## config.mk

```make
export PLATFORM = asap7
export DESIGN_NAME = mipi_csi2_pkt_gen
export DESIGN_NICKNAME = d
export VERILOG_FILES = /design/src/rtl/mipi_csi2_pkt_gen.sv
export SDC_FILE = /design/constraint.sdc
export NUM_CORES = 1
export LEC_CHECK = 0
export BUFFER_PORTS_ARGS = -buffer_cell BUFx2_ASAP7_75t_R
export CORE_MARGIN = 1
export CORE_UTILIZATION = 40
export CORNER = BC
export DETAILED_ROUTE_END_ITERATION = 10
export PLACE_DENSITY_LB_ADDON = 0.3
export SYNTH_ARGS = -nofsm -noshare
export SYNTH_HDL_FRONTEND = slang
export SYNTH_SLANG_ARGS = --single-unit
```

## constraint.sdc

```tcl
# times in ps, capacitances in fF
create_clock -name clk_hs -period 260 [get_ports clk_hs]
set_input_delay 52 -clock clk_hs [delete_from_list [all_inputs] [get_ports clk_hs]]
set_output_delay 52 -clock clk_hs [all_outputs]
set_load 1 [all_outputs]
```

## src/rtl/mipi_csi2_pkt_gen.sv

```systemverilog
// MIPI CSI-2 packet generator: header + ECC, payload, CRC-16 trailer.
// Optional CRC: define MIPI_CSI2_PKT_GEN_CRC_EN (else CRC bytes are 00).
module mipi_csi2_pkt_gen #(
  parameter logic [5:0] SHORT_DT_MAX = 6'h0F
) (
  input  logic        clk_hs,
  input  logic        resetb,
  input  logic        pkt_start,
  input  logic [7:0]  pkt_di,
  input  logic [15:0] pkt_wc,
  output logic        pkt_ready,
  input  logic [7:0]  pay_data,
  input  logic        pay_valid,
  output logic        pay_ready,
  output logic        hs_req,
  input  logic        phy_re,
  output logic [7:0]  data_out,
  output logic        underrun,
  output logic        abort,
  input  logic        err_clr
);

  typedef enum logic [3:0] {
    IDLE, SOT, DI, WC0, WC1, ECC, PAY, CRC0, CRC1
  } state_t;

  state_t      r_state;
  state_t      w_nxt;
  logic        r_hs_req;
  logic [7:0]  r_data_out;
  logic [7:0]  r_di;
  logic [15:0] r_wc;
  logic [15:0] r_cnt;
  logic        r_underrun;
  logic        r_abort;
  logic        w_emit;
  logic        w_busy;
  logic        w_long;
  logic        w_pkt_ready;
  logic        w_und_set;
  logic        w_abt_set;
  logic [7:0]  w_byte;
  logic [5:0]  w_ecc;
  logic [15:0] w_crc;

  function automatic logic [5:0] hdr_ecc(input logic [23:0] d);
    logic [5:0] p;
    p[0] = d[0] ^ d[1] ^ d[2] ^ d[4] ^ d[5] ^ d[7] ^ d[10]
         ^ d[11] ^ d[13] ^ d[16] ^ d[20] ^ d[21] ^ d[22] ^ d[23];
    p[1] = d[0] ^ d[1] ^ d[3] ^ d[4] ^ d[6] ^ d[8] ^ d[10]
         ^ d[12] ^ d[14] ^ d[17] ^ d[20] ^ d[21] ^ d[22] ^ d[23];
    p[2] = d[0] ^ d[2] ^ d[3] ^ d[5] ^ d[6] ^ d[9] ^ d[11]
         ^ d[12] ^ d[15] ^ d[18] ^ d[20] ^ d[21] ^ d[22];
    p[3] = d[1] ^ d[2] ^ d[3] ^ d[7] ^ d[8] ^ d[9] ^ d[13]
         ^ d[14] ^ d[15] ^ d[19] ^ d[20] ^ d[21] ^ d[23];
    p[4] = (^d[9:4]) ^ (^d[20:16]) ^ d[22] ^ d[23];
    p[5] = (^d[19:10]) ^ d[21] ^ d[22] ^ d[23];
    return p;
  endfunction

  assign w_ecc       = hdr_ecc({r_wc, r_di});
  assign w_long      = (r_di[5:0] > SHORT_DT_MAX);
  assign w_busy      = (r_state != IDLE) && (r_state != SOT);
  assign w_pkt_ready = (r_state == IDLE) && !r_hs_req;
  assign w_und_set   = (r_state == PAY) && phy_re && !pay_valid;
  assign w_abt_set   = w_busy && !phy_re;

  assign pkt_ready = w_pkt_ready;
  assign pay_ready = (r_state == PAY) && phy_re && pay_valid;
  assign hs_req    = r_hs_req;
  assign data_out  = r_data_out;
  assign underrun  = r_underrun;
  assign abort     = r_abort;

`ifdef MIPI_CSI2_PKT_GEN_CRC_EN
  logic [15:0] r_crc;

  function automatic logic [15:0] crc_byte(
    input logic [15:0] c,
    input logic [7:0]  d
  );
    logic [15:0] r;
    r = c;
    for (int i = 0; i < 8; i++) begin
      if (r[0] ^ d[i]) r = (r >> 1) ^ 16'h8408;
      else             r = r >> 1;
    end
    return r;
  endfunction

  // reseed at ECC, fold in every payload byte actually sent
  always_ff @(posedge clk_hs or negedge resetb) begin
    if (!resetb)                         r_crc <= 16'hFFFF;
    else if (r_state == ECC)             r_crc <= 16'hFFFF;
    else if (r_state == PAY && phy_re)   r_crc <= crc_byte(r_crc, w_byte);
  end

  assign w_crc = r_crc;
`else
  assign w_crc = 16'h0000;
`endif

  // next state and the byte to launch this cycle
  always_comb begin
    w_nxt  = r_state;
    w_emit = 1'b0;
    w_byte = 8'h00;
    unique case (r_state)
      IDLE: if (pkt_start && w_pkt_ready) w_nxt = SOT;
      SOT:  if (phy_re) w_nxt = DI;
      DI: begin
        w_byte = r_di;
        w_nxt  = WC0;
      end
      WC0: begin
        w_byte = r_wc[7:0];
        w_nxt  = WC1;
      end
      WC1: begin
        w_byte = r_wc[15:8];
        w_nxt  = ECC;
      end
      ECC: begin
        w_byte = {2'b00, w_ecc};
        if (!w_long)           w_nxt = IDLE;
        else if (r_wc == '0)   w_nxt = CRC0;
        else                   w_nxt = PAY;
      end
      PAY: begin
        w_byte = pay_valid ? pay_data : 8'h00;
        w_nxt  = (r_cnt == 16'd1) ? CRC0 : PAY;
      end
      CRC0: begin
        w_byte = w_crc[7:0];
        w_nxt  = CRC1;
      end
      CRC1: begin
        w_byte = w_crc[15:8];
        w_nxt  = IDLE;
      end
      default: w_nxt = IDLE;
    endcase
    if (w_busy) begin
      if (phy_re) w_emit = 1'b1;
      else        w_nxt  = IDLE;
    end
  end

  // state, burst request and output byte
  always_ff @(posedge clk_hs or negedge resetb) begin
    if (!resetb) begin
      r_state    <= IDLE;
      r_hs_req   <= 1'b0;
      r_data_out <= 8'h00;
    end else begin
      r_state  <= w_nxt;
      r_hs_req <= (w_nxt != IDLE) || w_emit;
      if (w_emit) r_data_out <= w_byte;
    end
  end

  // header latch and payload down-counter
  always_ff @(posedge clk_hs or negedge resetb) begin
    if (!resetb) begin
      r_di  <= 8'h00;
      r_wc  <= 16'h0000;
      r_cnt <= 16'h0000;
    end else begin
      if (r_state == IDLE && pkt_start && w_pkt_ready) begin
        r_di <= pkt_di;
        r_wc <= pkt_wc;
      end
      if (r_state == ECC)
        r_cnt <= r_wc;
      else if (r_state == PAY && phy_re)
        r_cnt <= r_cnt - 16'd1;
    end
  end

  // sticky error flags, a new event beats a clear
  always_ff @(posedge clk_hs or negedge resetb) begin
    if (!resetb) begin
      r_underrun <= 1'b0;
      r_abort    <= 1'b0;
    end else begin
      if (w_und_set)    r_underrun <= 1'b1;
      else if (err_clr) r_underrun <= 1'b0;
      if (w_abt_set)    r_abort <= 1'b1;
      else if (err_clr) r_abort <= 1'b0;
    end
  end

endmodule

```

==> flow_metrics.tcl <==
set metrics [dict create \
    outcome "completed" \
    synth_area_leaders "DFFASRHQNx1 38%, XNOR2x2 11%, AO21x1 8.1%" \
    grt_pass1_wl_microns 1787 \
    drive_above_1_share_pct 31.55 \
    clock_power_share_pct 5.6 \
    io-pin-count 51 \
    m2_length_microns 453 \
    synth_comb_area_leader "compound AO/OA/AOI/OAI gates" \
    synth_seq_area_share_pct 37.63 \
    wl_per_cell_microns 1.963 \
    crit_family "simple AND/OR/NAND/NOR gates" \
    synthFlopType "DFFASRHQNx1" \
    dr_wl_m3_microns 526 \
    report.power.total_mw 2.849 \
    area_growth_pct 13.11 \
    start_util_pct 40.72 \
    final-hold-violation-count 0 \
    die_x_microns 13.77 \
    wl_m4_microns 104 \
    path_max_fanout 12 \
    grt_usage_pct 7.333 \
    rsz0062_at_grt "false" \
    crit_required_ps 208 \
    htree_levels 2 \
    cts_buffers 5 \
    worstMarginPinSlew_ps 144.4 \
    cp.arrival_ps 198 \
    slew_headroom_pct 54.88 \
    power_leakage_nw 32.70 \
    cts_tree "done" \
    path_buf_inv 2 \
    p_switching_mw 1.034 \
    first_pass_iters 4 \
    synth_async_sr_flop_share_pct 100.0 \
    core_sq_um 136.0 \
    finalCritPeriodShare_pct 96.01 \
    grt_pass1_vias 3558 \
    setup_viol 0 \
    synth_top_cell_by_area "DFFASRHQNx1" \
    design.die.area_sq_um 189.6 \
    synth_simple_gate_area_share_pct 16.26 \
    syn_area_sq_um 55.40 \
    die_h_microns 13.77 \
    dp_hpwl_microns 842.3 \
    n_antenna_cell 0 \
    drt-total-wl_microns 1121 \
    switching_share_pct 36.29 \
    drv_slew 0 \
    dr_total_vias 3782 \
    critPathSlowestCell "DFFASRHQNx1" \
    slowest_delay_ps 56 \
    fin_skew_ps 3.992 \
    synth_fa_ha_area_share_pct 0 \
    hold_path.class "primary input to flop" \
    reg2reg_slack_ps 23 \
    final_area_sq_um 62.66 \
    synthXorXnorAreaFrac_pct 15.82 \
    whs_ps 10.37 \
    drc 0 \
    cts_hold_repair.buffers 0 \
    cts_resized 0 \
    p_per_area_mw_per_mm2 45470 \
    worstSetupStartpointType "flop" \
    place_congestion 0.5678 \
    fin_crit_ps 249.6 \
    fmax_ghz 4.006 \
    netlist_instances 390 \
    cap_viol_max_count 0 \
    drt-vias-per-instance 6.623 \
    post_synth.cell_area_avg_sq_um 0.1421 \
    layout.nets 522 \
    overflow 0 \
    intPower_mw 1.815 \
    fill_cells 702 \
    cts.clk_slew.worst_paths_ps 23 \
    yosysMostFrequentCell "DFFASRHQNx1" \
    rows 43 \
    path_class "flop to primary output" \
    grt_max_degree 56 \
    ir_worst_vdd_mv 15.67 \
    cts_root_buffer "BUFx4" \
    postCtsSetupBuffers 0 \
    cts_buffer_depth 2 \
    dpl-instance-area_sq_um 61.94 \
    endpoint_kind "primary output" \
    fin_setup_tns_ps 0 \
    ant_nets 0 \
    combinationalPowerShare_pct 69.5 \
    synth_warnings 1 \
    synth-compound-area-share_pct 20.18 \
    synth_top_area_share_pct 37.63 \
    synth_common_cells "55 x DFFASRHQNx1, 54 x INVx1, 51 x AO21x1" \
    synth_seq_cells 55 \
    clock-sinks 55 \
    pre_cts_slack_ps 30.74 \
    seqPwrFrac_pct 24.9 \
    layout_setup_ws_ps 10.38 \
    drt-initial-drc-count 144 \
    clk_latency_ps 45 \
    portBuffers 50 \
    cp_cell_sequence "INVx5 -> AND5x2 -> AND2x2 -> BUFx2" \
    ys_types 40 \
]
[stage by stage]
stage               util [%]  instances
floorplan                  -        444
global placement       45.53        563
detailed placement     45.53        563
CTS                    46.06        571
global route           46.06        571
finish                 46.06        571
[worst paths after layout]
kind	start	to	cells after the start
worst min-delay path	err_clr	abort	2
worst max-delay path	r_state[1]	pay_ready	4
min in group asynchronous	resetb	underrun	2
worst min register to register	underrun	underrun	1
worst max register to register	r_state[3]	r_cnt[12]	5
max in group asynchronous	resetb	r_di[5]	2
[final cells by class]
type | instances | area (sq um) | area share, %
Clock inverter | 2 | 0.1458 | 0.2327
Multi-Input combinational cell | 250 | 28.96 | 46.21
Sequential cell | 55 | 20.85 | 33.27
Tap cell | 86 | 2.508 | 4.002
Timing Repair Buffer | 62 | 4.753 | 7.585
Clock buffer | 6 | 0.5832 | 0.9307
Inverter | 55 | 2.464 | 3.932
Tie cell | 55 | 2.406 | 3.839
[per-layer routing]
layer / part of all wire [%] / track usage [%]
M6: 0 / 0
M3: 47 / 13.68
M7: 0 / 0
M5: 3.3 / 2.205
M4: 9.3 / 1.968
M2: 40 / 18.21
[worst register-to-register path, delay by kind of cell (launching register included)]
family           cells  stage delay (ps)
AO/OA/AOI/OAI        2               52
flip-flops           1               73
AND/OR/NAND/NOR      3              109
[sequential cells by signal, indices dropped and copies added, names as in the netlist]
signal and flops:
data_out 8, r_wc 16, r_di 8, hs_req 1
abort 1, underrun 1, r_cnt 16, r_state 4
[logic make-up after synthesis]
kind of cell | after synthesis
other | 1
flip-flops | 55
AND/OR/NAND/NOR | 92
buffers and inverters | 84
AO/OA/AOI/OAI | 104
XOR/XNOR | 54
[placed cells by master (no fill, tap or decap), types with 5 or more instances in the layout]
master,n
AO221x1,12
AO32x1,9
BUFx3,11
AO21x1,51
NAND2x1,11
XOR2x2,10
XNOR2x1,7
INVx1,54
XNOR2x2,37
AND2x2,9
AND3x1,13
BUFx2,51
BUFx4,5
OAI21x1,9
OA21x2,9
OR3x1,5
AND4x1,13
NOR2x1,25
TIEHIx1,55
DFFASRHQNx1,55
[power groups by stage]
stage	clock (mW)	combinational, mW	sequential [mW]
floorplan	0	1.89	0.644
global placement	0	1.97	0.719
detailed placement	0	1.98	0.718
CTS	0.163	1.98	0.709
global route	0.173	2.05	0.723
finish	0.160	1.98	0.709
Power figures use the tool's default switching activity.
